The PDK used here is IHP SG13G2 with a modified .lib file: the timing, capacitance and power values were changed, while the .lef, .gds and wire RC files are unchanged. All results below are for the modified .lib, and differ from what the original PDK gives.

$ cat src/rtl/line_loader_pkg.sv
// Shared types for the UART line loader: command characters, FSM states,
// the decoded-character record and the hex digit helper.
package line_loader_pkg;

  localparam logic [7:0] CH_RESET  = 8'h23;  // '#'
  localparam logic [7:0] CH_COMMIT = 8'h2B;  // '+'

  typedef enum logic [1:0] {S_IDLE, S_COMMIT, S_ADVANCE} state_t;
  typedef enum logic [1:0] {C_OTHER, C_HEX, C_RESET, C_COMMIT} cls_t;

  typedef struct packed {
    logic       stb;
    cls_t       cls;
    logic [3:0] nib;
  } dec_t;

  // {valid, value}; letters map through the low nibble (A/a = x1) plus 9
  function automatic logic [4:0] hex_to_nibble(input logic [7:0] c);
    logic ok;
    ok = (c >= 8'h30 && c <= 8'h39) ||
         (c >= 8'h41 && c <= 8'h46) ||
         (c >= 8'h61 && c <= 8'h66);
    return {ok, c[3:0] + (c[6] ? 4'd9 : 4'd0)};
  endfunction

endpackage

$ cat src/rtl/uart_line_loader_hex_char_decode.sv
// Registered byte classifier: detects the i_READY rising edge and emits one
// strobe per byte with its character class and hex value a cycle later.
module hex_char_decode
  import line_loader_pkg::*;
(
  input  logic       i_CLK,
  input  logic       i_RST_N,
  input  logic       i_READY,
  input  logic [7:0] i_DATA,
  output dec_t       o_DEC
);

  logic       rdy_q;
  logic [4:0] nv;
  cls_t       cls;

  always_comb begin
    nv  = hex_to_nibble(i_DATA);
    cls = C_OTHER;
    if (nv[4])                   cls = C_HEX;
    else if (i_DATA == CH_RESET)  cls = C_RESET;
    else if (i_DATA == CH_COMMIT) cls = C_COMMIT;
  end

  always_ff @(posedge i_CLK or negedge i_RST_N) begin
    if (!i_RST_N) begin
      rdy_q <= 1'b0;
      o_DEC <= '0;
    end else begin
      rdy_q     <= i_READY;
      o_DEC.stb <= i_READY & ~rdy_q;
      o_DEC.cls <= cls;
      o_DEC.nib <= nv[3:0];
    end
  end

endmodule

$ cat src/rtl/uart_line_loader.sv
// Assembles one line of 1-bit pixels from hex text on the UART byte stream
// and writes each committed line into the PAL line BRAM.
module uart_line_loader
  import line_loader_pkg::*;
#(
  parameter int PIXELS = 300,
  parameter int LINES  = 608,
  parameter int ADDR_W = 10
) (
  input  logic              i_CLK,
  input  logic              i_RST_N,
  input  logic              i_READY,
  input  logic [7:0]        i_DATA,
  output logic              o_WR_EN,
  output logic [ADDR_W-1:0] o_WR_ADDR,
  output logic [PIXELS-1:0] o_WR_DATA,
  output logic [ADDR_W-1:0] o_LINE_IDX,
  output logic              o_FRAME_DONE,
  output logic              o_OVERFLOW
);

  localparam int NIBBLES = PIXELS / 4;
  localparam int K_W     = $clog2(NIBBLES + 1);

  dec_t              dec, pend_dec, act;
  logic              pend, act_stb, line_last, ovf;
  state_t            state, state_nxt;
  logic [ADDR_W-1:0] line, wr_addr_q;
  logic [K_W-1:0]    k;
  logic [PIXELS-1:0] accum, wr_data_q;

  hex_char_decode u_dec (
    .i_CLK   (i_CLK),
    .i_RST_N (i_RST_N),
    .i_READY (i_READY),
    .i_DATA  (i_DATA),
    .o_DEC   (dec)
  );

  // A byte parked during commit/advance takes priority once back in idle
  assign act       = pend ? pend_dec : dec;
  assign act_stb   = (state == S_IDLE) && act.stb;
  assign line_last = (line == ADDR_W'(LINES - 1));

  always_ff @(posedge i_CLK or negedge i_RST_N) begin
    if (!i_RST_N) state <= S_IDLE;
    else          state <= state_nxt;
  end

  always_comb begin
    state_nxt    = state;
    o_WR_EN      = 1'b0;
    o_FRAME_DONE = 1'b0;
    case (state)
      S_IDLE:    if (act_stb && act.cls == C_COMMIT) state_nxt = S_COMMIT;
      S_COMMIT:  begin
        o_WR_EN   = 1'b1;
        state_nxt = S_ADVANCE;
      end
      S_ADVANCE: begin
        o_FRAME_DONE = line_last;
        state_nxt    = S_IDLE;
      end
      default:   state_nxt = S_IDLE;
    endcase
  end

  always_ff @(posedge i_CLK or negedge i_RST_N) begin
    if (!i_RST_N) begin
      pend      <= 1'b0;
      pend_dec  <= '0;
      line      <= '0;
      k         <= '0;
      accum     <= '0;
      ovf       <= 1'b0;
      wr_addr_q <= '0;
      wr_data_q <= '0;
    end else begin
      case (state)
        S_IDLE: begin
          if (pend) begin
            pend     <= dec.stb;
            pend_dec <= dec;
          end
          if (act_stb) begin
            case (act.cls)
              C_HEX: begin
                if (k < K_W'(NIBBLES)) begin
                  accum[{k, 2'b00} +: 4] <= act.nib;
                  k                      <= k + 1'b1;
                end else begin
                  ovf <= 1'b1;
                end
              end
              C_RESET: begin
                accum <= '0;
                k     <= '0;
                line  <= '0;
                ovf   <= 1'b0;
              end
              C_COMMIT: begin
                wr_addr_q <= line;
                wr_data_q <= accum;
              end
              default: ;
            endcase
          end
        end
        S_COMMIT: begin
          if (dec.stb) begin
            pend     <= 1'b1;
            pend_dec <= dec;
          end
        end
        S_ADVANCE: begin
          if (dec.stb) begin
            pend     <= 1'b1;
            pend_dec <= dec;
          end
          accum <= '0;
          k     <= '0;
          line  <= line_last ? '0 : line + 1'b1;
        end
        default: ;
      endcase
    end
  end

  assign o_WR_ADDR  = wr_addr_q;
  assign o_WR_DATA  = wr_data_q;
  assign o_LINE_IDX = line;
  assign o_OVERFLOW = ovf;

endmodule

$ cat config.mk
export PLATFORM = ihp-sg13g2
export DESIGN_NAME = uart_line_loader
export DESIGN_NICKNAME = d
export VERILOG_FILES = /design/src/rtl/line_loader_pkg.sv /design/src/rtl/uart_line_loader_hex_char_decode.sv /design/src/rtl/uart_line_loader.sv
export SDC_FILE = /design/constraint.sdc
export NUM_CORES = 1
export LEC_CHECK = 0
export BUFFER_PORTS_ARGS = -buffer_cell sg13g2_buf_2
export CAP_MARGIN = 40
export CORE_MARGIN = 25
export CORE_UTILIZATION = 60
export CTS_BUF_LIST = sg13g2_buf_4
export DETAILED_ROUTE_END_ITERATION = 8
export GPL_ROUTABILITY_DRIVEN = 0
export LIB_FILES = /design/modified/sg13g2_stdcell_typ_1p20V_25C.lib
export MAX_ROUTING_LAYER = Metal4
export PLACE_DENSITY = 0.85
export SLEW_MARGIN = 20
export SYNTH_ARGS = -nofsm -noshare
export SYNTH_HDL_FRONTEND = slang
export SYNTH_SLANG_ARGS = --single-unit
export TNS_END_PERCENT = 30
$ cat constraint.sdc
create_clock -name i_CLK -period 4.2 [get_ports i_CLK]
set_input_delay 1.26 -clock i_CLK [delete_from_list [all_inputs] [get_ports i_CLK]]
set_output_delay 1.26 -clock i_CLK [all_outputs]
set_load 0.005 [all_outputs]
$ cat ihp-sg13g2_excerpts/config.mk
# From ihp-sg13g2/config.mk (excerpt)
# A value set with ?= is a default, which the design's own settings replace.
export DONT_USE_CELLS += \
sg13g2_lgcp_1 \
sg13g2_sighold \
sg13g2_slgcp_1 \
sg13g2_dfrbp_2
export MIN_ROUTING_LAYER    ?= Metal2
export MAX_ROUTING_LAYER    ?= Metal5
$ cat ihp-sg13g2_excerpts/tech.lef
# From ihp-sg13g2/lef/sg13g2_tech.lef (excerpt)
LAYER Metal2
  TYPE ROUTING ;
  DIRECTION VERTICAL ;
  PITCH 0.48 ;
  WIDTH 0.20 ;
END Metal2
LAYER Metal3
  TYPE ROUTING ;
  DIRECTION HORIZONTAL ;
  PITCH 0.42 ;
  WIDTH 0.20 ;
END Metal3
LAYER Metal4
  TYPE ROUTING ;
  DIRECTION VERTICAL ;
  PITCH 0.48 ;
  WIDTH 0.20 ;
END Metal4
LAYER Metal5
  TYPE ROUTING ;
  DIRECTION HORIZONTAL ;
  PITCH 0.42 ;
  WIDTH 0.20 ;
END Metal5
# From ihp-sg13g2/lef/sg13g2_stdcell.lef (excerpt)
SITE CoreSite
  CLASS CORE ;
  SIZE 0.48 BY 3.78 ;
END CoreSite
$ cat ihp-sg13g2_excerpts/setRC.tcl
# From ihp-sg13g2/setRC.tcl (excerpt)
# Resistance in kohm and capacitance in pF, per um of wire. Final timing uses extracted values instead.
set_layer_rc -layer Metal2 -resistance 2.53519E-03 -capacitance 1.69121E-04
set_layer_rc -layer Metal3 -resistance 1.54329E-03 -capacitance 1.82832E-04
set_layer_rc -layer Metal4 -resistance 6.31424E-04 -capacitance 1.66454E-04
set_layer_rc -layer Metal5 -resistance 6.84051E-04 -capacitance 8.57431E-05
set_wire_rc -signal -resistance 2.07259E-03 -capacitance 1.73072E-04
set_wire_rc -clock -resistance 2.48603E-03 -capacitance 1.44812E-04
$ cat ihp-sg13g2_excerpts/modified/cells.lib
/* modified .lib (not the original values) */
/* Excerpt of the modified library that the flow read. It holds, for a selection of cell families,
   the type with the most instances after synthesis of run 1. It also covers part of the worst setup
   path after layout of run 1. Delay tables are given for some arcs of that path, cut to the rows
   and columns near its slews and loads. Where several tables fit an arc's edges, the slowest sets
   its delay; tables that set no delay on this path are left out. The other tables are samples, cut
   to their first index points. Other cells, attributes and tables are omitted. */
/* /design/modified/sg13g2_stdcell_typ_1p20V_25C.lib (modified) */
library (sg13g2_stdcell_typ_1p20V_25C) {
  delay_model : table_lookup;
  capacitive_load_unit (1,pf);
  leakage_power_unit : "1pW";
  time_unit : "1ns";
  voltage_unit : "1V";
  nom_voltage : 1.2;
  power_lut_template (POWER_7x7ds1) {
    variable_1 : input_transition_time;
    variable_2 : total_output_net_capacitance;
  }
  lu_table_template (TIMING_DELAY_7x7ds1) {
    variable_1 : input_net_transition;
    variable_2 : total_output_net_capacitance;
  }
  power_lut_template (passive_POWER_7x1ds1) {
    variable_1 : input_transition_time;
  }
  cell (sg13g2_a221oi_1) {
    area : 14.5152;
    cell_leakage_power : 191.006;
    pin (Y) {
      direction : "output";
      function : "!((A1*A2)+(B1*B2)+C1)";
      timing () {
        related_pin : "C1";
        timing_sense : negative_unate;
        timing_type : combinational;
        when : "(!A1 * !A2 * B1 * !B2)";
        cell_rise (TIMING_DELAY_7x7ds1) {
          index_1 ("0.174, 0.3294");
          index_2 ("0.0234, 0.039, 0.0648, 0.108");
          values ( \
            "0.324394, 0.45115, 0.659876, 1.00942", \
            "0.392659, 0.525549, 0.736174, 1.085" \
          );
        }
        cell_fall (TIMING_DELAY_7x7ds1) {
          index_1 ("0.0186, 0.0966");
          index_2 ("0.001, 0.0234, 0.039");
          values ( \
            "0.0279344, 0.0850916, 0.123572", \
            "0.0557733, 0.136799, 0.178361" \
          );
        }
      }
    }
    pin (A1) {
      direction : "input";
      capacitance : 0.00246224;
    }
    pin (A2) {
      direction : "input";
      capacitance : 0.00249205;
    }
    pin (B1) {
      direction : "input";
      capacitance : 0.00242736;
    }
    pin (B2) {
      direction : "input";
      capacitance : 0.00250709;
    }
    pin (C1) {
      direction : "input";
      capacitance : 0.0023704;
    }
  }
  cell (sg13g2_and2_1) {
    area : 9.072;
    cell_leakage_power : 122.473;
    pin (X) {
      direction : "output";
      function : "(A*B)";
      timing () {
        related_pin : "A";
        timing_sense : positive_unate;
        timing_type : combinational;
        cell_rise (TIMING_DELAY_7x7ds1) {
          index_1 ("0.0186, 0.0966");
          index_2 ("0.001, 0.0234, 0.039");
          values ( \
            "0.125302, 0.255305, 0.337904", \
            "0.186141, 0.317983, 0.400438" \
          );
        }
      }
    }
    pin (A) {
      direction : "input";
      capacitance : 0.00211032;
    }
    pin (B) {
      direction : "input";
      capacitance : 0.00210498;
    }
  }
  cell (sg13g2_buf_1) {
    area : 7.2576;
    cell_leakage_power : 126.865;
    pin (X) {
      direction : "output";
      function : "A";
      timing () {
        related_pin : "A";
        timing_sense : positive_unate;
        timing_type : combinational;
        cell_rise (TIMING_DELAY_7x7ds1) {
          index_1 ("0.0966, 0.174, 0.3294, 0.6408");
          index_2 ("0.001, 0.0234, 0.039, 0.0648");
          values ( \
            "0.112015, 0.201458, 0.260381, 0.357332", \
            "0.140114, 0.230552, 0.289363, 0.386477", \
            "0.179426, 0.27365, 0.332351, 0.429026", \
            "0.232276, 0.336161, 0.394358, 0.49091" \
          );
        }
      }
    }
    pin (A) {
      direction : "input";
      capacitance : 0.00271607;
    }
  }
  cell (sg13g2_dfrbpq_1) {
    area : 48.9888;
    cell_leakage_power : 673.881;
    pin (Q) {
      direction : "output";
      function : "IQ";
      timing () {
        related_pin : "CLK";
        timing_sense : non_unate;
        timing_type : rising_edge;
        cell_rise (TIMING_DELAY_7x7ds1) {
          index_1 ("0.0186, 0.0966");
          index_2 ("0.001, 0.0234, 0.039");
          values ( \
            "0.275109, 0.389939, 0.466175", \
            "0.341234, 0.457076, 0.533516" \
          );
        }
      }
    }
    pin (CLK) {
      direction : "input";
      capacitance : 0.00274198;
      internal_power () {
        rise_power (passive_POWER_7x1ds1) {
          index_1 ("0.0186, 0.0966");
          values ( \
            "0.00916884, 0.00884821" \
          );
        }
      }
    }
    pin (D) {
      direction : "input";
      capacitance : 0.00140542;
    }
    pin (RESET_B) {
      direction : "input";
      capacitance : 0.00503579;
    }
    ff (IQ,IQN) {
      clear : "RESET_B'";
      clocked_on : "CLK";
      next_state : "D";
    }
  }
  cell (sg13g2_inv_1) {
    area : 5.4432;
    cell_leakage_power : 73.7137;
    pin (Y) {
      direction : "output";
      function : "!(A)";
      timing () {
        related_pin : "A";
        timing_sense : negative_unate;
        timing_type : combinational;
        cell_rise (TIMING_DELAY_7x7ds1) {
          index_1 ("0.0186, 0.0966, 0.174");
          index_2 ("0.001, 0.0234, 0.039");
          values ( \
            "0.0220042, 0.0908397, 0.137107", \
            "0.0426217, 0.136296, 0.184406", \
            "0.0529215, 0.172302, 0.226024" \
          );
        }
      }
    }
    pin (A) {
      direction : "input";
      capacitance : 0.00237998;
    }
  }
  cell (sg13g2_mux2_1) {
    area : 18.144;
    cell_leakage_power : 312.851;
    pin (X) {
      direction : "output";
      function : "(!S*A0)+(S*A1)";
      timing () {
        related_pin : "A0";
        timing_sense : positive_unate;
        timing_type : combinational;
        cell_rise (TIMING_DELAY_7x7ds1) {
          index_1 ("0.0186, 0.0966");
          index_2 ("0.001, 0.0234");
          values ( \
            "0.099536, 0.188509", \
            "0.144279, 0.233672" \
          );
        }
      }
      internal_power () {
        related_pin : "S";
        rise_power (POWER_7x7ds1) {
          index_1 ("0.0186, 0.0966");
          index_2 ("0.001, 0.0234, 0.039");
          values ( \
            "0.0133429, 0.0139023, 0.0139428", \
            "0.0132086, 0.0137397, 0.0138255" \
          );
        }
      }
    }
    pin (A0) {
      direction : "input";
      capacitance : 0.00289177;
    }
    pin (A1) {
      direction : "input";
      capacitance : 0.00299999;
    }
    pin (S) {
      direction : "input";
      capacitance : 0.00525232;
    }
  }
  cell (sg13g2_nand2b_1) {
    area : 9.072;
    cell_leakage_power : 119.615;
    pin (Y) {
      direction : "output";
      function : "!(!A_N*B)";
      timing () {
        related_pin : "A_N";
        timing_sense : positive_unate;
        timing_type : combinational;
        cell_fall (TIMING_DELAY_7x7ds1) {
          index_1 ("0.174, 0.3294");
          index_2 ("0.001, 0.0234");
          values ( \
            "0.13666, 0.252002", \
            "0.169755, 0.286398" \
          );
        }
      }
    }
    pin (A_N) {
      direction : "input";
      capacitance : 0.00233187;
    }
    pin (B) {
      direction : "input";
      capacitance : 0.00314638;
    }
  }
  cell (sg13g2_nor2_1) {
    area : 7.2576;
    cell_leakage_power : 96.1913;
    pin (Y) {
      direction : "output";
      function : "!(A+B)";
    }
    pin (A) {
      direction : "input";
      capacitance : 0.00264539;
    }
    pin (B) {
      direction : "input";
      capacitance : 0.00253958;
    }
  }
  cell (sg13g2_nor2b_1) {
    area : 9.072;
    pin (Y) {
      direction : "output";
      function : "!(A+!B_N)";
      timing () {
        related_pin : "B_N";
        timing_sense : positive_unate;
        timing_type : combinational;
        cell_rise (TIMING_DELAY_7x7ds1) {
          index_1 ("0.0966, 0.174, 0.3294");
          index_2 ("0.001, 0.0234");
          values ( \
            "0.117026, 0.263053", \
            "0.140958, 0.287186", \
            "0.175003, 0.322114" \
          );
        }
      }
    }
    pin (A) {
      direction : "input";
      capacitance : 0.00254343;
    }
    pin (B_N) {
      direction : "input";
      capacitance : 0.00197136;
    }
  }
  cell (sg13g2_o21ai_1) {
    area : 9.072;
    cell_leakage_power : 155.767;
    pin (Y) {
      direction : "output";
      function : "!((A1+A2)*B1)";
      timing () {
        related_pin : "B1";
        timing_sense : negative_unate;
        timing_type : combinational;
        when : "(!A1 * A2)";
        cell_rise (TIMING_DELAY_7x7ds1) {
          index_1 ("0.0186, 0.0966");
          index_2 ("0.001, 0.0234");
          values ( \
            "0.0403654, 0.159949", \
            "0.0769877, 0.226774" \
          );
        }
      }
      internal_power () {
        related_pin : "B1";
        rise_power (POWER_7x7ds1) {
          index_1 ("0.0186, 0.0966");
          index_2 ("0.001, 0.0234");
          values ( \
            "0.00172614, 0.00224959", \
            "0.00156982, 0.00200902" \
          );
        }
      }
    }
    pin (A1) {
      direction : "input";
      capacitance : 0.00333783;
    }
    pin (A2) {
      direction : "input";
      capacitance : 0.00330719;
    }
    pin (B1) {
      direction : "input";
      capacitance : 0.00317753;
    }
  }
  cell (sg13g2_or2_1) {
    area : 9.072;
    cell_leakage_power : 114.895;
    pin (X) {
      direction : "output";
      function : "(A+B)";
      timing () {
        related_pin : "A";
        timing_sense : positive_unate;
        timing_type : combinational;
        cell_rise (TIMING_DELAY_7x7ds1) {
          index_1 ("0.0186, 0.0966, 0.174");
          index_2 ("0.001, 0.0234, 0.039");
          values ( \
            "0.059185, 0.128458, 0.174063", \
            "0.0982069, 0.168029, 0.21369", \
            "0.123372, 0.194107, 0.239724" \
          );
        }
      }
    }
    pin (A) {
      direction : "input";
      capacitance : 0.00227125;
    }
    pin (B) {
      direction : "input";
      capacitance : 0.00211335;
    }
  }
  cell (sg13g2_xnor2_1) {
    area : 14.5152;
    cell_leakage_power : 165.552;
    pin (Y) {
      direction : "output";
      function : "!(A^B)";
      timing () {
        related_pin : "A";
        timing_sense : non_unate;
        timing_type : combinational;
        cell_rise (TIMING_DELAY_7x7ds1) {
          index_1 ("0.0186, 0.0966, 0.174");
          index_2 ("0.001, 0.0234");
          values ( \
            "0.0908415, 0.311313", \
            "0.136836, 0.365034", \
            "0.165409, 0.411433" \
          );
        }
      }
    }
    pin (A) {
      direction : "input";
      capacitance : 0.00500339;
    }
    pin (B) {
      direction : "input";
      capacitance : 0.0045286;
    }
  }
}
# results with the modified .lib
* Word level (Yosys, flattened, before mapping)
Cells that the tools add are included.
** Storage, ports and cells
- Bits in registers :: 646
- Input bits :: 11
- Output and inout bits :: 323
- Word-level logic and storage cells :: 94
** Operators by class
- Add/subtract/negate cells :: 4
- $lt $le $gt $ge :: 7
- Equality and inequality tests :: 16
- Shifts and indexed selects :: 2
- Mux-type cells :: 30
- Bitwise gates (word level) :: 2
- Reduce and logical (&&, ||, !) cells :: 18
** Operators by type and width (count)
- $pmux W300 S2 :: 2
- $mux W300 :: 2
- $bwmux W300 :: 1
- $shift A4 B11 Y300 const A :: 1
- $shiftx A4 B11 Y300 :: 1
- $pmux W7 S2 :: 3
- $mux W7 :: 5
- $mux W10 :: 3
- $pmux W10 S2 :: 1
- $eq A8 B6 Y1 const B :: 2
- $ge A8 B7 Y1 const B :: 2
- $le A8 B7 Y1 const B :: 2
- $neg A9 Y11 :: 1
- $add A10 B1 Y10 const B :: 1
- $eq A10 B10 Y1 const B :: 1
- $reduce_and A3 Y1 :: 3
- $ge A8 B6 Y1 const B :: 1
- $le A8 B6 Y1 const B :: 1
- $mux W2 :: 4
- $reduce_and A4 Y1 :: 2
- $add A7 B1 Y7 const B :: 1
- $lt A7 B7 Y1 const B :: 1
- $eq A2 B2 Y1 const B :: 3
- $ne A2 B1 Y1 const B :: 3
- other kinds (17) :: 32

* Depth between registers and ports, before layout
Gate-level depths: netlist of run 1.
- Word-level depth :: 7
- Mapped depth :: 13
- Mapped depth without buffers :: 6

* Cells and area by module
Synthesis of run 1 repeated with hierarchy kept, for this count alone.
** Unflattened totals
- Cell total of the unflattened synthesis :: 2176
- Area total of the unflattened synthesis :: 50690.5 um^2
** Modules (own cells, without submodules)
- uart_line_loader :: instances 1, cells each 2146, area an instance 50064.6 um^2, sequential area each 31254.9 um^2
- hex_char_decode :: instances 1, cells each 30, area an instance 625.9 um^2, sequential area each 391.9 um^2

* Least setup slack after synthesis of run 1
No wires, ideal clock.
- Path kind :: register to output
- Start :: register line[1] (netlist: o_LINE_IDX[1])
- End :: output port o_FRAME_DONE
- Data arrival time :: 1197 ps
- Data required time :: 2940 ps
- Path slack :: 1743 ps
- Cell stages (with the launch flop) :: 6
- Path buffers :: 2
- Cells stage by stage :: dfrbpq_1 -> buf_2 -> and4_1 -> buf_2 -> nand3_1 -> nor4_1
** On the way
- Word-level cells in the longest chain between the ends :: 2
** RTL lines
- from (decl) :: RTL line uart_line_loader.sv:28 : logic [ADDR_W-1:0] line, wr_addr_q;
- from (signal assigned) :: RTL line uart_line_loader.sv:122 : line <= line_last ? '0 : line + 1'b1;
- $eq A10 B10 Y1 :: RTL line uart_line_loader.sv:43 : assign line_last = (line == ADDR_W'(LINES - 1));
- $mux W1 :: RTL line uart_line_loader.sv:54 : case (state)
- to (decl) :: RTL line uart_line_loader.sv:18 : output logic o_FRAME_DONE,
Every way passes these cells.

* Final worst setup path of run 1
- Start :: register state[0]
- End :: register accum[175]
** On the way
- Word-level cells in the longest chain between the ends :: 4
- Elaborated cells on any way between the ends :: 9
- Classes of those cells :: eq/ne (4); mux (1); reduce/logical (4)
** RTL lines
- from (decl) :: RTL line uart_line_loader.sv:27 : state_t state, state_nxt;
- from (signal assigned) :: RTL line uart_line_loader.sv:47 : else state <= state_nxt;
- $logic_not A2 Y1 :: RTL line uart_line_loader.sv:42, uart_line_loader.sv:79
- $logic_and A1 B1 Y1 :: RTL line uart_line_loader.sv:42 : assign act_stb = (state == S_IDLE) && act.stb;
- $ne A2 B2 Y1 (no source line)
- $reduce_and A4 Y1 (no source line)
- to (signal, indexed assignment) :: RTL line uart_line_loader.sv:89 : accum[{k, 2'b00} +: 4] <= act.nib;
- to (decl) :: RTL line uart_line_loader.sv:30 : logic [PIXELS-1:0] accum, wr_data_q;
Parallel ways exist; a longest one is shown, timed or not.
A chain may end at the register's enable or synchronous reset.

* Cells and area after synthesis of run 1, for the excerpt's cell types
** Instances and area
- dfrbpq_1 :: count 646, area 31646.8 um^2
- mux2_1 :: count 334, area 6060.1 um^2
- o21ai_1 :: count 309, area 2803.2 um^2
- nand2b_1 :: count 296, area 2685.3 um^2
- buf_1 :: count 165, area 1197.5 um^2
- a221oi_1 :: count 72, area 1045.1 um^2
- and2_1 :: count 38, area 344.7 um^2
- nor2_1 :: count 35, area 254.0 um^2
- nor2b_1 :: count 23, area 208.7 um^2
- inv_1 :: count 20, area 108.9 um^2
- or2_1 :: count 8, area 72.6 um^2
- xnor2_1 :: count 6, area 87.1 um^2
- other types (24) :: count 411, area 4076.6 um^2
- total :: count 2363, area 50590.5 um^2

* Cell delays on the worst setup path of the routed design of run 1
With extracted wires. A load is pins plus wire; the timer also models wire resistance, so a delay can differ from the table's value at that load.
** Launch
- Path kind :: register to register
- Clock arrival at the launching flip-flop :: 0.7093 ns
** Arcs
- dfrbpq_1 :: arc CLK to Q, edge in and out rise to rise, input wire delay 0.0000 ns, slew at the input 0.0645 ns, fanout 8, output load 0.0310 pF, cell delay 0.4662 ns
- nor2b_1 :: arc A to Y, edge in and out rise to fall, input wire delay 0.0002 ns, slew at the input 0.2306 ns, fanout 8, output load 0.0407 pF, cell delay 0.2506 ns
- a221oi_1 :: arc C1 to Y, edge in and out fall to rise, input wire delay 0.0004 ns, slew at the input 0.1846 ns, fanout 7, output load 0.0422 pF, cell delay 0.4812 ns
- buf_1 :: arc A to X, edge in and out rise to rise, input wire delay 0.0010 ns, slew at the input 0.6359 ns, fanout 6, output load 0.0287 pF, cell delay 0.3548 ns
- buf_1 :: arc A to X, edge in and out rise to rise, input wire delay 0.0004 ns, slew at the input 0.1716 ns, fanout 8, output load 0.0355 pF, cell delay 0.2750 ns
- buf_1 :: arc A to X, edge in and out rise to rise, input wire delay 0.0006 ns, slew at the input 0.2034 ns, fanout 7, output load 0.0273 pF, cell delay 0.2533 ns
- buf_1 :: arc A to X, edge in and out rise to rise, input wire delay 0.0004 ns, slew at the input 0.1596 ns, fanout 5, output load 0.0215 pF, cell delay 0.2172 ns
- buf_1 :: arc A to X, edge in and out rise to rise, input wire delay 0.0002 ns, slew at the input 0.1295 ns, fanout 8, output load 0.0282 pF, cell delay 0.2319 ns
- buf_1 :: arc A to X, edge in and out rise to rise, input wire delay 0.0002 ns, slew at the input 0.1637 ns, fanout 8, output load 0.0335 pF, cell delay 0.2644 ns
- nor2b_1 :: arc B_N to Y, edge in and out rise to rise, input wire delay 0.0004 ns, slew at the input 0.1924 ns, fanout 2, output load 0.0063 pF, cell delay 0.1796 ns
- a221oi_1 :: arc C1 to Y, edge in and out rise to fall, input wire delay 0.0000 ns, slew at the input 0.0856 ns, fanout 4, output load 0.0164 pF, cell delay 0.1052 ns
- nand2b_1 :: arc A_N to Y, edge in and out fall to fall, input wire delay 0.0002 ns, slew at the input 0.1749 ns, fanout 1, output load 0.0066 pF, cell delay 0.1655 ns
- o21ai_1 :: arc B1 to Y, edge in and out fall to rise, input wire delay 0.0001 ns, slew at the input 0.0669 ns, fanout 1, output load 0.0036 pF, cell delay 0.0792 ns
** At the end point
- Data arrival time :: 4.0378 ns
- Data required time :: 4.6347 ns
- Path slack :: 0.5970 ns

# results with the modified .lib
==> impl_results.html, run 1 <==
<table>
<tr><th>Metric</th><th>Value</th></tr>
<tr><th colspan="2">Timing</th></tr>
<tr><td>Setup repair after global routing missed its margin</td><td>false</td></tr>
<tr><td>Pins over their fanout limit</td><td>1</td></tr>
<tr><td>Number of slew-limit violations in the final report</td><td>0</td></tr>
<tr><td>Fin. Hold Viols</td><td>0</td></tr>
<tr><td>Total negative slack</td><td>0 ps</td></tr>
<tr><td>Share of the clock period used by the worst path after layout</td><td>85.8%</td></tr>
<tr><td>Worst slew margin</td><td>70.7%</td></tr>
<tr><td>Final period demand of the worst path</td><td>3600 ps</td></tr>
<tr><td>Fmax achieved</td><td>278 MHz</td></tr>
<tr><td>Final count of negative-setup-slack endpoints</td><td>0</td></tr>
<tr><td>Worst hold margin</td><td>419 ps</td></tr>
<tr><td>Slew at the pin closest to its max-slew limit</td><td>735 ps</td></tr>
<tr><td>Final worst clock skew</td><td>35.4 ps</td></tr>
<tr><th colspan="2">Die</th></tr>
<tr><td>Area enclosed by the die boundary</td><td>116,000 um2</td></tr>
<tr><td>Count of inserted tapcells</td><td>0</td></tr>
<tr><td>Core region area</td><td>83,300 um2</td></tr>
<tr><td>Vert. Die Dim</td><td>340 um</td></tr>
<tr><td>Num rows</td><td>76</td></tr>
<tr><td>Horizontal extent of the die</td><td>340 um</td></tr>
<tr><td>Top-level I/O count</td><td>334</td></tr>
<tr><td>Effective utilization at floorplan</td><td>60.7%</td></tr>
<tr><th colspan="2">Critical path</th></tr>
<tr><td>Critical path start-end classification</td><td>reg2reg</td></tr>
<tr><td>Kind of launch point of the worst setup path</td><td>flop</td></tr>
<tr><td>Worst Path Required</td><td>4630 ps</td></tr>
<tr><td>Crit path max fanout</td><td>8</td></tr>
<tr><td>Arrival time of the worst setup path</td><td>4040 ps</td></tr>
<tr><td>Endpoint class of the critical path</td><td>flop</td></tr>
<tr><th colspan="2">GRT</th></tr>
<tr><td>Aggregate global-route resource usage</td><td>16.2%</td></tr>
<tr><td>Antenna violations before repair</td><td>0</td></tr>
<tr><td>Number of global-route vias before repair</td><td>20,100</td></tr>
<tr><td>Leftover overflow at the end of global routing</td><td>0</td></tr>
<tr><td>First-pass GRT wire length</td><td>158,000 um</td></tr>
<tr><td>Pin count of the biggest net entering global routing</td><td>17</td></tr>
<tr><th colspan="2">Finish</th></tr>
<tr><td>Synthesis-to-finish area growth</td><td>8.58%</td></tr>
<tr><td>Antenna Cells</td><td>0</td></tr>
<tr><td>Sequential cell area in the final layout</td><td>31,600 um2</td></tr>
<tr><td>Number of fillers in the final layout</td><td>3,670</td></tr>
<tr><td>Final Net Count</td><td>2,791</td></tr>
<tr><td>End-of-flow core utilization</td><td>66.0%</td></tr>
<tr><td>Post-route cell area</td><td>54,900 um2</td></tr>
<tr><td>Area of the multi-input gates</td><td>16,100 um2</td></tr>
<tr><td>Ratio of cells with drive above 1 in the final layout</td><td>17.5%</td></tr>
<tr><th colspan="2">Route</th></tr>
<tr><td>Wire length per cell after detailed routing</td><td>38.2 um</td></tr>
<tr><td>Routed via count divided by cell count</td><td>6.91</td></tr>
<tr><td>Total detailed-routing wirelength</td><td>108,000 um</td></tr>
<tr><td>DRC violation total after the first TritonRoute iteration</td><td>1,370</td></tr>
<tr><td>Total vias in the final route</td><td>19,600</td></tr>
<tr><td>Post-detailed-route count of antenna-violating nets</td><td>0</td></tr>
<tr><td>Drt drc</td><td>0</td></tr>
<tr><td>Count of TritonRoute iterations in the first routing pass</td><td>5</td></tr>
<tr><th colspan="2">Run</th></tr>
<tr><td>MaxCap Viol Count</td><td>0</td></tr>
<tr><th colspan="2">Synth</th></tr>
<tr><td>Count of state elements after synthesis</td><td>646</td></tr>
<tr><td>Count of distinct cell types in the synthesized netlist</td><td>36</td></tr>
<tr><td>Synth warnings</td><td>1</td></tr>
<tr><td>Post-synthesis instance area</td><td>50,600 um2</td></tr>
<tr><td>Post-Synthesis Mean Instance Area</td><td>21.4 um2</td></tr>
<tr><td>Predominant post-synthesis flop cell</td><td>sg13g2_dfrbpq_1</td></tr>
<tr><td>Post-Syn Instances</td><td>2,363</td></tr>
<tr><td>Post-synthesis net count</td><td>2,374</td></tr>
<tr><td>Sequential-to-total area share from yosys stat</td><td>62.6%</td></tr>
<tr><th colspan="2">Clock network</th></tr>
<tr><td>Clock tree from TritonCTS</td><td>built</td></tr>
<tr><td>Maximum buffer depth of the clock tree</td><td>3</td></tr>
<tr><td>Clock transition at the registers of the reported paths</td><td>70 ps</td></tr>
<tr><td>Clock root buffer</td><td>sg13g2_buf_4</td></tr>
<tr><td>Total of hold buffers inserted after clock tree synthesis</td><td>0</td></tr>
<tr><td>Number of CTS-inserted buffers</td><td>108</td></tr>
<tr><td>Post-CTS setup buffer count</td><td>0</td></tr>
<tr><td>Skew-Pair Late Insertion Delay</td><td>740 ps</td></tr>
<tr><td>Clock Sink Count</td><td>646</td></tr>
<tr><td>Cells resized by post-CTS repair</td><td>0</td></tr>
<tr><td>Number of levels in the clock H-tree</td><td>4</td></tr>
<tr><th colspan="2">Placed design</th></tr>
<tr><td>Detailed placer's ending HPWL</td><td>85,700 um</td></tr>
<tr><td>IO buf count</td><td>333</td></tr>
<tr><td>Post-place instance area</td><td>53,000 um2</td></tr>
<tr><th colspan="2">Power</th></tr>
<tr><td>Static leakage</td><td>2.71 uW</td></tr>
<tr><td>Maximum vdd drop</td><td>3.33 mV</td></tr>
<tr><td>Total power consumption of the routed design</td><td>9660 uW</td></tr>
<tr><td>Power density normalized to cell area</td><td>176 nW/um2</td></tr>
<tr><th colspan="2">Outcome</th></tr>
<tr><td>Violations in the final reports</td><td>max-fanout violations</td></tr>
<tr><td>Status</td><td>finished, violations left</td></tr>
<tr><th colspan="2">Min path</th></tr>
<tr><td>Worst hold path type</td><td>reg2reg</td></tr>
</table>
[report_power, final]
| part | switching (uW) | internal, uW |
|---|---|---|
| Combinational | 447 | 145 |
| Sequential | 14.0 | 6850 |
| Clock | 1390 | 811 |
[routing by layer]
metal   routed length [um]  GRT usage (%)  up-vias  share of wire [%]
Metal5                   0              -        -                  0
Metal4                4970          0.535        0                4.6
Metal3               49700           19.2      739                 46
Metal2               53600           28.2     9381                 50
Metal1                   -              -     9450                  -
[critical path: stages (launching register included)]
cell and delay [ps]:
sg13g2_dfrbpq_1 470, sg13g2_nor2b_1 250, sg13g2_a221oi_1 480, sg13g2_buf_1 350
sg13g2_buf_1 270, sg13g2_buf_1 250, sg13g2_buf_1 220, sg13g2_buf_1 230
sg13g2_buf_1 260, sg13g2_nor2b_1 180, sg13g2_a221oi_1 110, sg13g2_nand2b_1 170
sg13g2_o21ai_1 80
[area by class of cell]
type / count / share of cell area (%)
sequential: 646 / 57.6
multi-input combinational: 1392 / 29.3
timing repair buffer: 611 / 9.30
clock buffer: 113 / 2.99
clock inverter: 50 / 0.588
inverter: 21 / 0.211
[sequential cells by signal, indices dropped and copies added, names as in the netlist]
| signal | flops |
|---|---|
| k | 7 |
| u_dec.rdy_q | 1 |
| o_WR_DATA | 300 |
| state | 2 |
| o_WR_ADDR | 10 |
| accum | 300 |
| pend_dec | 7 |
| pend | 1 |
| u_dec.o_DEC | 7 |
| o_LINE_IDX | 10 |
| o_OVERFLOW | 1 |
[cells in the mapped netlist (4+ instances only)]
cell type,number,share of area (%)
sg13g2_inv_1,20,0.22
sg13g2_nor2_1,35,0.50
sg13g2_nand2_1,107,1.5
sg13g2_and2_1,38,0.68
sg13g2_nor4_1,11,0.24
sg13g2_o21ai_1,309,5.5
sg13g2_buf_2,99,1.8
sg13g2_or2_1,8,0.14
sg13g2_nor3_1,15,0.27
sg13g2_dfrbpq_1,646,63
sg13g2_a221oi_1,72,2.1
sg13g2_nand4_1,12,0.26
sg13g2_nand2b_1,296,5.3
sg13g2_nand2_2,9,0.19
sg13g2_xor2_1,5,0.14
sg13g2_buf_1,165,2.4
sg13g2_nand3_1,49,0.88
sg13g2_nor2b_1,23,0.41
sg13g2_buf_8,6,0.28
sg13g2_a21o_1,11,0.28
sg13g2_xnor2_1,6,0.17
sg13g2_buf_4,34,0.98
sg13g2_or4_1,4,0.11
sg13g2_nand3b_1,10,0.25
sg13g2_a22oi_1,10,0.21
sg13g2_mux2_1,334,12
sg13g2_a21oi_1,14,0.25
[kinds of logic (layout without fill, tap and decap cells)]
group	count (synthesis)	after routing	share of synthesized area, %
xor+xnor	11	11	0.316
simple gates	630	630	11.1
mux	334	334	12.0
compound gates	417	417	8.38
buf+inv	325	795	5.63
flops	646	646	62.6
[cells in the final DEF (no fill, tap or decap), drive strengths merged, types with 3 or more instances in the layout]
cell and count:
a221oi 72, and3 3, nor2 37, nand3 49, a21o 11, or2 8, dfrbpq 646, inv 71
nand2b 296, a21oi 15, buf 724, xor2 5, nor2b 23, o21ai 309, and4 3, nand2 116
nand3b 10, nor3 17, xnor2 6, or4 4, nor4 12, nand4 12, a22oi 10, mux2 334
and2 38
[final timing paths]
path	cells past startpoint	slack [ps]	from	to
worst max-delay path	12	600	state[0]$_DFFE_PN0P_	accum[175]$_DFFE_PN0P_
worst min-delay path	1	420	u_dec.rdy_q$_DFF_PN0_	u_dec.o_DEC[6]$_DFF_PN0_
worst max register to register	12	600	state[0]$_DFFE_PN0P_	accum[175]$_DFFE_PN0P_
worst min register to register	1	420	u_dec.rdy_q$_DFF_PN0_	u_dec.o_DEC[6]$_DFF_PN0_
max in group asynchronous	5	1840	i_RST_N	accum[61]$_DFFE_PN0P_
min in group asynchronous	2	1210	i_RST_N	o_WR_DATA[139]$_DFFE_PN0P_
[metrics by stage]
stage	std cells	setup slack (ps)
after floorplan	2363	1740
after global placement	2670	1020
after detailed placement	2670	791
after CTS	2833	582
after global routing	2833	395
final	2833	597
Note: power is estimated with default switching activity, not from simulation.
==> run 2: changes to the inputs <==
--- a/config.mk
+++ b/config.mk
@@ -9,7 +9,7 @@
 export CAP_MARGIN = 40
 export CORE_MARGIN = 25
 export CORE_UTILIZATION = 60
-export CTS_BUF_LIST = sg13g2_buf_4
+export CTS_BUF_LIST = sg13g2_buf_16
 export DETAILED_ROUTE_END_ITERATION = 8
 export GPL_ROUTABILITY_DRIVEN = 0
 export LIB_FILES = /design/modified/sg13g2_stdcell_typ_1p20V_25C.lib
# results with the modified .lib
==> run 2 against run 1 <==
- the run still ends with max-fanout violations unresolved
- final cell count down 1.7%
- global-route usage rose by 1.0 points
- clock skew down 22 ps
- total power grew 30%
- sequential share of layout area fell by 3.1 points
- clock-buffer cell count stayed put
- combinational power rose by 0.8%
- maximum frequency decreased by 2.7%
==> impl_results.html, run 2 (same netlist as run 1, synthesis figures left out) <==
<table>
<tr><th>Metric</th><th>Value</th></tr>
<tr><th colspan="2">Outcome</th></tr>
<tr><td>Status</td><td>finished, violations left (unchanged)</td></tr>
<tr><td>Violations in the final reports</td><td>max-fanout violations (unchanged)</td></tr>
<tr><th colspan="2">Timing</th></tr>
<tr><td>Slew at the pin closest to its max-slew limit</td><td>719 ps (was 735 ps)</td></tr>
<tr><td>Fin. Hold Viols</td><td>0 (unchanged)</td></tr>
<tr><td>Final worst clock skew</td><td>13.1 ps (was 35.4 ps)</td></tr>
<tr><td>Final period demand of the worst path</td><td>3700 ps (was 3600 ps)</td></tr>
<tr><td>Worst setup margin</td><td>497 ps (was 597 ps)</td></tr>
<tr><td>Pins over their fanout limit</td><td>1 (unchanged)</td></tr>
<tr><td>Total negative slack</td><td>0 ps (unchanged)</td></tr>
<tr><td>Worst slew margin</td><td>71.3% (was 70.7%)</td></tr>
<tr><td>Final count of negative-setup-slack endpoints</td><td>0 (unchanged)</td></tr>
<tr><td>Share of the clock period used by the worst path after layout</td><td>88.2% (was 85.8%)</td></tr>
<tr><td>Setup repair after global routing missed its margin</td><td>false (unchanged)</td></tr>
<tr><td>Fmax achieved</td><td>270 MHz (was 278 MHz)</td></tr>
<tr><td>Number of slew-limit violations in the final report</td><td>0 (unchanged)</td></tr>
<tr><th colspan="2">Critical path</th></tr>
<tr><td>Critical path start-end classification</td><td>reg2reg (unchanged)</td></tr>
<tr><td>Levels on crit path</td><td>12 (unchanged)</td></tr>
<tr><td>Worst Path Required</td><td>4360 ps (was 4630 ps)</td></tr>
<tr><td>Start point of the critical path</td><td>state[0]$_DFFE_PN0P_ (unchanged)</td></tr>
<tr><td>Reg2reg start</td><td>state[0]$_DFFE_PN0P_ (unchanged)</td></tr>
<tr><td>Critical R2R Capture</td><td>accum[174]$_DFFE_PN0P_ (was accum[175]$_DFFE_PN0P_)</td></tr>
<tr><td>Critical path's top delay family</td><td>buffers and inverters (unchanged)</td></tr>
<tr><td>Series of cell instances along the critical path</td><td>nor2b_1 &gt; a221oi_1 &gt; buf_1 &gt; buf_1 &gt; buf_1 &gt; buf_1 &gt; buf_1 &gt; buf_1 &gt; nor2b_1 &gt; a221oi_1 &gt; nand2b_1 &gt; o21ai_1 (unchanged)</td></tr>
<tr><td>Crit path max fanout</td><td>8 (unchanged)</td></tr>
<tr><td>Cell type with the highest occurrence count on the critical path</td><td>sg13g2_buf_1 (unchanged)</td></tr>
<tr><td>Reg2Reg Setup Slack</td><td>500 ps (was 600 ps)</td></tr>
<tr><td>Register-to-Register Path Depth</td><td>12 (unchanged)</td></tr>
<tr><td>Buffers and inverters on the worst path</td><td>6 (unchanged)</td></tr>
<tr><td>Kind of launch point of the worst setup path</td><td>flop (unchanged)</td></tr>
<tr><td>Endpoint class of the critical path</td><td>flop (unchanged)</td></tr>
<tr><td>Arrival time of the worst setup path</td><td>3870 ps (was 4040 ps)</td></tr>
<tr><td>Biggest cell delay along the critical path</td><td>480 ps (about the same)</td></tr>
<tr><td>Slowest cell on the critical path</td><td>sg13g2_a221oi_1 (unchanged)</td></tr>
<tr><th colspan="2">Placed design</th></tr>
<tr><td>Detailed placer's ending HPWL</td><td>85,700 um (unchanged)</td></tr>
<tr><td>Setup slack after placement</td><td>791 ps (unchanged)</td></tr>
<tr><td>IO buf count</td><td>333 (unchanged)</td></tr>
<tr><th colspan="2">Power</th></tr>
<tr><td>Internal power</td><td>10,100 uW (was 7810 uW)</td></tr>
<tr><td>Share of total power in combinational logic</td><td>4.8% (was 6.1%)</td></tr>
<tr><td>Maximum vdd drop</td><td>10.6 mV (was 3.33 mV)</td></tr>
<tr><td>Net Sw Power</td><td>2450 uW (was 1850 uW)</td></tr>
<tr><td>Static leakage</td><td>2.63 uW (was 2.71 uW)</td></tr>
<tr><td>Power density normalized to cell area</td><td>215 nW/um2 (was 176 nW/um2)</td></tr>
<tr><td>Clk network pwr share</td><td>39.8% (was 22.8%)</td></tr>
<tr><td>Proportion of power drawn by flip-flops and latches</td><td>55.4% (was 71.1%)</td></tr>
<tr><td>Sw frac</td><td>19.6% (was 19.1%)</td></tr>
<tr><th colspan="2">Die</th></tr>
<tr><td>Vert. Die Dim</td><td>340 um (unchanged)</td></tr>
<tr><td>Num rows</td><td>76 (unchanged)</td></tr>
<tr><td>Top-level I/O count</td><td>334 (unchanged)</td></tr>
<tr><td>Core region area</td><td>83,300 um2 (unchanged)</td></tr>
<tr><td>Count of inserted tapcells</td><td>0 (unchanged)</td></tr>
<tr><td>Horizontal extent of the die</td><td>340 um (unchanged)</td></tr>
<tr><td>Effective utilization at floorplan</td><td>60.7% (unchanged)</td></tr>
<tr><td>Area enclosed by the die boundary</td><td>116,000 um2 (unchanged)</td></tr>
<tr><th colspan="2">Route</th></tr>
<tr><td>Count of TritonRoute iterations in the first routing pass</td><td>5 (unchanged)</td></tr>
<tr><td>Wire length per cell after detailed routing</td><td>41.2 um (was 38.2 um)</td></tr>
<tr><td>Total detailed-routing wirelength</td><td>115,000 um (was 108,000 um)</td></tr>
<tr><td>Post-detailed-route count of antenna-violating nets</td><td>0 (unchanged)</td></tr>
<tr><td>DRC violation total after the first TritonRoute iteration</td><td>1,691 (was 1,370)</td></tr>
<tr><td>Drt drc</td><td>0 (unchanged)</td></tr>
<tr><td>Total vias in the final route</td><td>20,200 (was 19,600)</td></tr>
<tr><td>Routed via count divided by cell count</td><td>7.27 (was 6.91)</td></tr>
<tr><th colspan="2">GRT</th></tr>
<tr><td>Number of global-route vias before repair</td><td>20,300 (was 20,100)</td></tr>
<tr><td>Pin count of the biggest net entering global routing</td><td>17 (unchanged)</td></tr>
<tr><td>First-pass GRT wire length</td><td>167,000 um (was 158,000 um)</td></tr>
<tr><td>Most utilized layer in the global route result</td><td>Metal2 (unchanged)</td></tr>
<tr><td>Metal3 Usage GRT</td><td>19.7% (was 19.2%)</td></tr>
<tr><td>Antenna violations before repair</td><td>0 (unchanged)</td></tr>
<tr><td>Aggregate global-route resource usage</td><td>17.3% (was 16.2%)</td></tr>
<tr><td>Metal4 Usage GRT</td><td>0.237% (was 0.535%)</td></tr>
<tr><td>Metal2 track utilization from global routing</td><td>31.1% (was 28.2%)</td></tr>
<tr><td>Leftover overflow at the end of global routing</td><td>0 (unchanged)</td></tr>
<tr><th colspan="2">Clock network</th></tr>
<tr><td>Clock root buffer</td><td>sg13g2_buf_16 (was sg13g2_buf_4)</td></tr>
<tr><td>Cells resized by post-CTS repair</td><td>0 (unchanged)</td></tr>
<tr><td>Number of levels in the clock H-tree</td><td>4 (unchanged)</td></tr>
<tr><td>Maximum buffer depth of the clock tree</td><td>3 (unchanged)</td></tr>
<tr><td>Number of CTS-inserted buffers</td><td>98 (was 108)</td></tr>
<tr><td>Total of hold buffers inserted after clock tree synthesis</td><td>0 (unchanged)</td></tr>
<tr><td>Clock tree from TritonCTS</td><td>built (unchanged)</td></tr>
<tr><td>Post-CTS setup buffer count</td><td>0 (unchanged)</td></tr>
<tr><td>Skew-Pair Late Insertion Delay</td><td>510 ps (was 740 ps)</td></tr>
<tr><td>Clock Sink Count</td><td>646 (unchanged)</td></tr>
<tr><td>Clock transition at the registers of the reported paths</td><td>40 ps (was 70 ps)</td></tr>
<tr><th colspan="2">Finish</th></tr>
<tr><td>Final Net Count</td><td>2,781 (was 2,791)</td></tr>
<tr><td>Number of fillers in the final layout</td><td>3,246 (was 3,670)</td></tr>
<tr><td>Most frequent standard cell in the layout excluding fill and tap cells</td><td>sg13g2_dfrbpq_1 (unchanged)</td></tr>
<tr><td>Ratio of cells with drive above 1 in the final layout</td><td>17.2% (was 17.5%)</td></tr>
<tr><td>Synthesis-to-finish area growth</td><td>14.8% (was 8.58%)</td></tr>
<tr><td>Antenna Cells</td><td>0 (unchanged)</td></tr>
<tr><td>Most frequent cells in the layout</td><td>sg13g2_dfrbpq_1, sg13g2_buf_2, sg13g2_mux2_1 (unchanged)</td></tr>
<tr><th colspan="2">Run</th></tr>
<tr><td>MaxCap Viol Count</td><td>0 (unchanged)</td></tr>
<tr><th colspan="2">Min path</th></tr>
<tr><td>Hold EP</td><td>u_dec.o_DEC[6]$_DFF_PN0_ (unchanged)</td></tr>
<tr><td>Worst hold path type</td><td>reg2reg (unchanged)</td></tr>
<tr><td>Number of stages on the worst hold path</td><td>1 (unchanged)</td></tr>
<tr><td>HP Start</td><td>u_dec.rdy_q$_DFF_PN0_ (unchanged)</td></tr>
</table>
==> run 2: changes by cell type in the layout (fill, tap and decap cells not counted) <==
| cell | before | now |
|---|---|---|
| sg13g2_buf_16 | 0 | 113 |
| sg13g2_buf_4 | 113 | 0 |
| sg13g2_inv_1 | 50 | 20 |
| sg13g2_inv_2 | 17 | 2 |
| sg13g2_inv_4 | 4 | 0 |
==> run 2: power groups by stage <==
stage          Combinational [uW]  Sequential, uW  Clock [uW]
2_1_floorplan                 353            7010           0
5_1_grt                       630            6930        5190
6_report                      597            6930        4980
3_3_place_gp                  554            7010           0
4_1_cts                       576            6930        4970
3_5_place_dp                  569            7010           0
==> run 2: stage by stage <==
| stage | util (%) | instance area (um2) | hold WS [ps] | std cells | total power (uW) |
|---|---|---|---|---|---|
| after global placement | 63.6 | 53000 | 387 | 2670 | 7560 |
| after CTS | 69.8 | 58100 | 413 | 2784 | 12500 |
| after global routing | 69.8 | 58100 | 428 | 2784 | 12700 |
| after floorplan | - | 50600 | 367 | 2363 | 7360 |
| after detailed placement | 63.6 | 53000 | 390 | 2670 | 7580 |
| final | 69.8 | 58100 | 409 | 2784 | 12500 |
==> run 2: worst register-to-register path: stages, from the launching register on <==
cell and delay [ps]:
sg13g2_dfrbpq_1 440, sg13g2_nor2b_1 250, sg13g2_a221oi_1 480, sg13g2_buf_1 350, sg13g2_buf_1 280, sg13g2_buf_1 250
sg13g2_buf_1 210, sg13g2_buf_1 230, sg13g2_buf_1 260, sg13g2_nor2b_1 180, sg13g2_a221oi_1 120, sg13g2_nand2b_1 170
sg13g2_o21ai_1 140
==> run 2: how the worst max path moves through the flow <==
stage	endpoint	slack (ps)
floorplan	o_FRAME_DONE	1740
global placement	accum[47]$_DFFE_PN0P_	1020
detailed placement	accum[83]$_DFFE_PN0P_	790
CTS	accum[174]$_DFFE_PN0P_	730
global route	accum[174]$_DFFE_PN0P_	400
finish	accum[174]$_DFFE_PN0P_	500
==> run 2: layout make-up <==
type                            count  area, um2  share of cell area [%]
Inverter                           21        116                   0.200
Clock buffer                      113       5130                    8.82
Clock inverter                      1       7.26                  0.0125
Sequential cell                   646      31600                    54.5
Timing Repair Buffer              611       5110                    8.79
Multi-Input combinational cell   1392      16100                    27.7
==> run 2: layer usage <==
layer,routed length (um),vias up
Metal5,0,-
Metal4,5850,0
Metal3,51100,930
Metal2,57700,9885
Metal1,-,9422
==> run 3: changes to the inputs <==
==> constraint.sdc (replaced) <==
create_clock -name i_CLK -period 4.2 [get_ports i_CLK]
set_input_delay 0.42 -clock i_CLK [delete_from_list [all_inputs] [get_ports i_CLK]]
set_output_delay 0.42 -clock i_CLK [all_outputs]
set_load 0.005 [all_outputs]
# results with the modified .lib
==> run 3 against run 2 <==
- the flow still finishes with violations (max-fanout violations)
- core utilization shrank 0.052 points
- clock-buffer cell count stayed put
- maximum frequency is 1.2% higher
- combinational power about the same
- global-route usage rose by 0.22 points
- sequential share of layout area about the same
- largest cell class unchanged
==> impl_results.html, run 3 (same netlist as run 1, synthesis figures left out) <==
<table>
<tr><th>Metric</th><th>Value</th></tr>
<tr><th colspan="2">Outcome</th></tr>
<tr><td>Status</td><td>finished, violations left (unchanged)</td></tr>
<tr><td>Violations in the final reports</td><td>max-fanout violations (unchanged)</td></tr>
<tr><th colspan="2">Die</th></tr>
<tr><td>Top-level I/O count</td><td>334 (unchanged)</td></tr>
<tr><td>Count of inserted tapcells</td><td>0 (unchanged)</td></tr>
<tr><td>Num rows</td><td>76 (unchanged)</td></tr>
<tr><td>Core region area</td><td>83,300 um2 (unchanged)</td></tr>
<tr><td>Effective utilization at floorplan</td><td>60.7% (unchanged)</td></tr>
<tr><td>Vert. Die Dim</td><td>340 um (unchanged)</td></tr>
<tr><td>Horizontal extent of the die</td><td>340 um (unchanged)</td></tr>
<tr><td>Area enclosed by the die boundary</td><td>116,000 um2 (unchanged)</td></tr>
<tr><th colspan="2">Clock network</th></tr>
<tr><td>Post-CTS setup buffer count</td><td>0 (unchanged)</td></tr>
<tr><td>Skew-Pair Late Insertion Delay</td><td>520 ps (was 510 ps)</td></tr>
<tr><td>Clock Sink Count</td><td>646 (unchanged)</td></tr>
<tr><td>Number of CTS-inserted buffers</td><td>98 (unchanged)</td></tr>
<tr><td>Clock root buffer</td><td>sg13g2_buf_16 (unchanged)</td></tr>
<tr><td>Number of levels in the clock H-tree</td><td>4 (unchanged)</td></tr>
<tr><td>Clock transition at the registers of the reported paths</td><td>40 ps (about the same)</td></tr>
<tr><td>Clock tree from TritonCTS</td><td>built (unchanged)</td></tr>
<tr><td>Maximum buffer depth of the clock tree</td><td>3 (unchanged)</td></tr>
<tr><th colspan="2">Critical path</th></tr>
<tr><td>Cell type with the highest occurrence count on the critical path</td><td>sg13g2_buf_1 (unchanged)</td></tr>
<tr><td>Biggest cell delay along the critical path</td><td>410 ps (was 480 ps)</td></tr>
<tr><td>Series of cell instances along the critical path</td><td>buf_1 &gt; or4_1 &gt; o21ai_1 &gt; nand3_1 &gt; buf_1 &gt; a221oi_1 &gt; buf_1 &gt; nand3_1 &gt; o21ai_1 (was nor2b_1 &gt; a221oi_1 &gt; buf_1 &gt; buf_1 &gt; buf_1 &gt; buf_1 &gt; buf_1 &gt; buf_1 &gt; nor2b_1 &gt; a221oi_1 &gt; nand2b_1 &gt; o21ai_1)</td></tr>
<tr><td>Endpoint class of the critical path</td><td>flop (unchanged)</td></tr>
<tr><td>Worst Path Required</td><td>4390 ps (was 4360 ps)</td></tr>
<tr><td>Slowest cell on the critical path</td><td>sg13g2_nand3_1 (was sg13g2_a221oi_1)</td></tr>
<tr><td>Crit path max fanout</td><td>8 (unchanged)</td></tr>
<tr><td>Kind of launch point of the worst setup path</td><td>flop (unchanged)</td></tr>
<tr><td>Critical path start-end classification</td><td>reg2reg (unchanged)</td></tr>
<tr><td>Arrival time of the worst setup path</td><td>3850 ps (was 3870 ps)</td></tr>
<tr><th colspan="2">Placed design</th></tr>
<tr><td>Detailed placer's ending HPWL</td><td>85,800 um (was 85,700 um)</td></tr>
<tr><td>IO buf count</td><td>333 (unchanged)</td></tr>
<tr><td>Post-place instance area</td><td>52,900 um2 (was 53,000 um2)</td></tr>
<tr><th colspan="2">Min path</th></tr>
<tr><td>Worst hold path type</td><td>in2reg (was reg2reg)</td></tr>
<tr><th colspan="2">Route</th></tr>
<tr><td>Metal4 wire length</td><td>6590 um (was 5850 um)</td></tr>
<tr><td>Metal3 routed wirelength</td><td>51,500 um (was 51,100 um)</td></tr>
<tr><td>Routed via count divided by cell count</td><td>7.29 (was 7.27)</td></tr>
<tr><td>Total vias in the final route</td><td>20,300 (was 20,200)</td></tr>
<tr><td>Wire length per cell after detailed routing</td><td>41.7 um (was 41.2 um)</td></tr>
<tr><td>Total detailed-routing wirelength</td><td>116,000 um (was 115,000 um)</td></tr>
<tr><td>Post-detailed-route count of antenna-violating nets</td><td>0 (unchanged)</td></tr>
<tr><td>Drt drc</td><td>0 (unchanged)</td></tr>
<tr><td>Metal2 wire length</td><td>57,900 um (was 57,700 um)</td></tr>
<tr><td>Count of TritonRoute iterations in the first routing pass</td><td>5 (unchanged)</td></tr>
<tr><td>DRC violation total after the first TritonRoute iteration</td><td>1,535 (was 1,691)</td></tr>
<tr><th colspan="2">Timing</th></tr>
<tr><td>Worst hold margin</td><td>215 ps (was 409 ps)</td></tr>
<tr><td>Number of slew-limit violations in the final report</td><td>0 (unchanged)</td></tr>
<tr><td>Fmax achieved</td><td>273 MHz (was 270 MHz)</td></tr>
<tr><td>Slew at the pin closest to its max-slew limit</td><td>673 ps (was 719 ps)</td></tr>
<tr><td>Setup repair after global routing missed its margin</td><td>false (unchanged)</td></tr>
<tr><td>Final worst clock skew</td><td>14.8 ps (was 13.1 ps)</td></tr>
<tr><td>Final count of negative-setup-slack endpoints</td><td>0 (unchanged)</td></tr>
<tr><td>Share of the clock period used by the worst path after layout</td><td>87.1% (was 88.2%)</td></tr>
<tr><td>Final period demand of the worst path</td><td>3660 ps (was 3700 ps)</td></tr>
<tr><td>Pins over their fanout limit</td><td>1 (unchanged)</td></tr>
<tr><td>Worst slew margin</td><td>73.1% (was 71.3%)</td></tr>
<tr><td>Total negative slack</td><td>0 ps (unchanged)</td></tr>
<tr><td>Fin. Hold Viols</td><td>0 (unchanged)</td></tr>
<tr><th colspan="2">Power</th></tr>
<tr><td>Power density normalized to cell area</td><td>216 nW/um2 (was 215 nW/um2)</td></tr>
<tr><td>Static leakage</td><td>2.62 uW (was 2.63 uW)</td></tr>
<tr><td>Maximum vdd drop</td><td>7.64 mV (was 10.6 mV)</td></tr>
<tr><td>Total power consumption of the routed design</td><td>12,500 uW (about the same)</td></tr>
<tr><th colspan="2">Finish</th></tr>
<tr><td>Antenna Cells</td><td>0 (unchanged)</td></tr>
<tr><td>Most frequent standard cell in the layout excluding fill and tap cells</td><td>sg13g2_dfrbpq_1 (unchanged)</td></tr>
<tr><td>Post-route cell area</td><td>58,100 um2 (about the same)</td></tr>
<tr><td>Synthesis-to-finish area growth</td><td>14.8% (about the same)</td></tr>
<tr><td>Most frequent cells in the layout</td><td>sg13g2_dfrbpq_1, sg13g2_buf_2, sg13g2_mux2_1 (unchanged)</td></tr>
<tr><td>Ratio of cells with drive above 1 in the final layout</td><td>17.0% (was 17.2%)</td></tr>
<tr><td>End-of-flow core utilization</td><td>69.7% (was 69.8%)</td></tr>
<tr><td>Final Net Count</td><td>2,781 (unchanged)</td></tr>
<tr><th colspan="2">GRT</th></tr>
<tr><td>First-pass GRT wire length</td><td>169,000 um (was 167,000 um)</td></tr>
<tr><td>Leftover overflow at the end of global routing</td><td>0 (unchanged)</td></tr>
<tr><td>Number of global-route vias before repair</td><td>20,500 (was 20,300)</td></tr>
<tr><td>Antenna violations before repair</td><td>0 (unchanged)</td></tr>
<tr><td>Aggregate global-route resource usage</td><td>17.5% (was 17.3%)</td></tr>
<tr><td>Pin count of the biggest net entering global routing</td><td>17 (unchanged)</td></tr>
<tr><th colspan="2">Run</th></tr>
<tr><td>MaxCap Viol Count</td><td>0 (unchanged)</td></tr>
</table>
run 3: repair_timing:
action                                 4_1_cts  5_1_grt
endpoints found under the hold margin        1        0
hold buffers                                 1        0
resized for setup                            0        0
run 3: area by class of cell:
type	instances	area (um2)
Clock buffer	113	5130
Inverter	21	116
Timing Repair Buffer	611	5060
Fill cell	3259	25200
Sequential cell	646	31600
Clock inverter	1	7.26
Multi-Input combinational cell	1392	16100
run 3: worst paths after layout:
| kind | start | end | slack [ps] | depth (start not counted) |
|---|---|---|---|---|
| min | i_DATA[2] | u_dec.o_DEC[2]$_DFF_PN0_ | 210 | 2 |
| min reg2reg | u_dec.rdy_q$_DFF_PN0_ | u_dec.o_DEC[6]$_DFF_PN0_ | 400 | 1 |
| max in group asynchronous | i_RST_N | o_WR_DATA[57]$_DFFE_PN0P_ | 2290 | 6 |
| min in group asynchronous | i_RST_N | o_WR_DATA[144]$_DFFE_PN0P_ | 620 | 2 |
| max | k[1]$_DFFE_PN0P_ | accum[90]$_DFFE_PN0P_ | 540 | 9 |
| max reg2reg | k[1]$_DFFE_PN0P_ | accum[90]$_DFFE_PN0P_ | 540 | 9 |
run 3: critical path: cells and delay by family (launching register included):
| kind | cells | cell delay (ps) |
|---|---|---|
| AOI/OAI and AO/OA | 3 | 1000 |
| buffers and inverters | 3 | 860 |
| and+or+nand+nor | 3 | 1130 |
| DFF | 1 | 350 |
run 3: per-stage QoR:
step | worst slack (ps) | cells
after floorplan | 2010 | 2363
after CTS | 701 | 2784
after detailed placement | 807 | 2669
after global routing | 406 | 2784
final | 541 | 2784
after global placement | 994 | 2669
run 3: per-layer routing:
metal   up-vias  share of wire (%)  GRT usage [%]
Metal1     9392                  -              -
Metal2     9945                 50           30.9
Metal3      949                 44           19.9
Metal4        0                5.7          0.953
Metal5        -                  0              -
run 3: where the power goes:
group          internal (uW)  switching (uW)
Combinational            143             452
Sequential              6920            13.3
Clock                   2990            2020
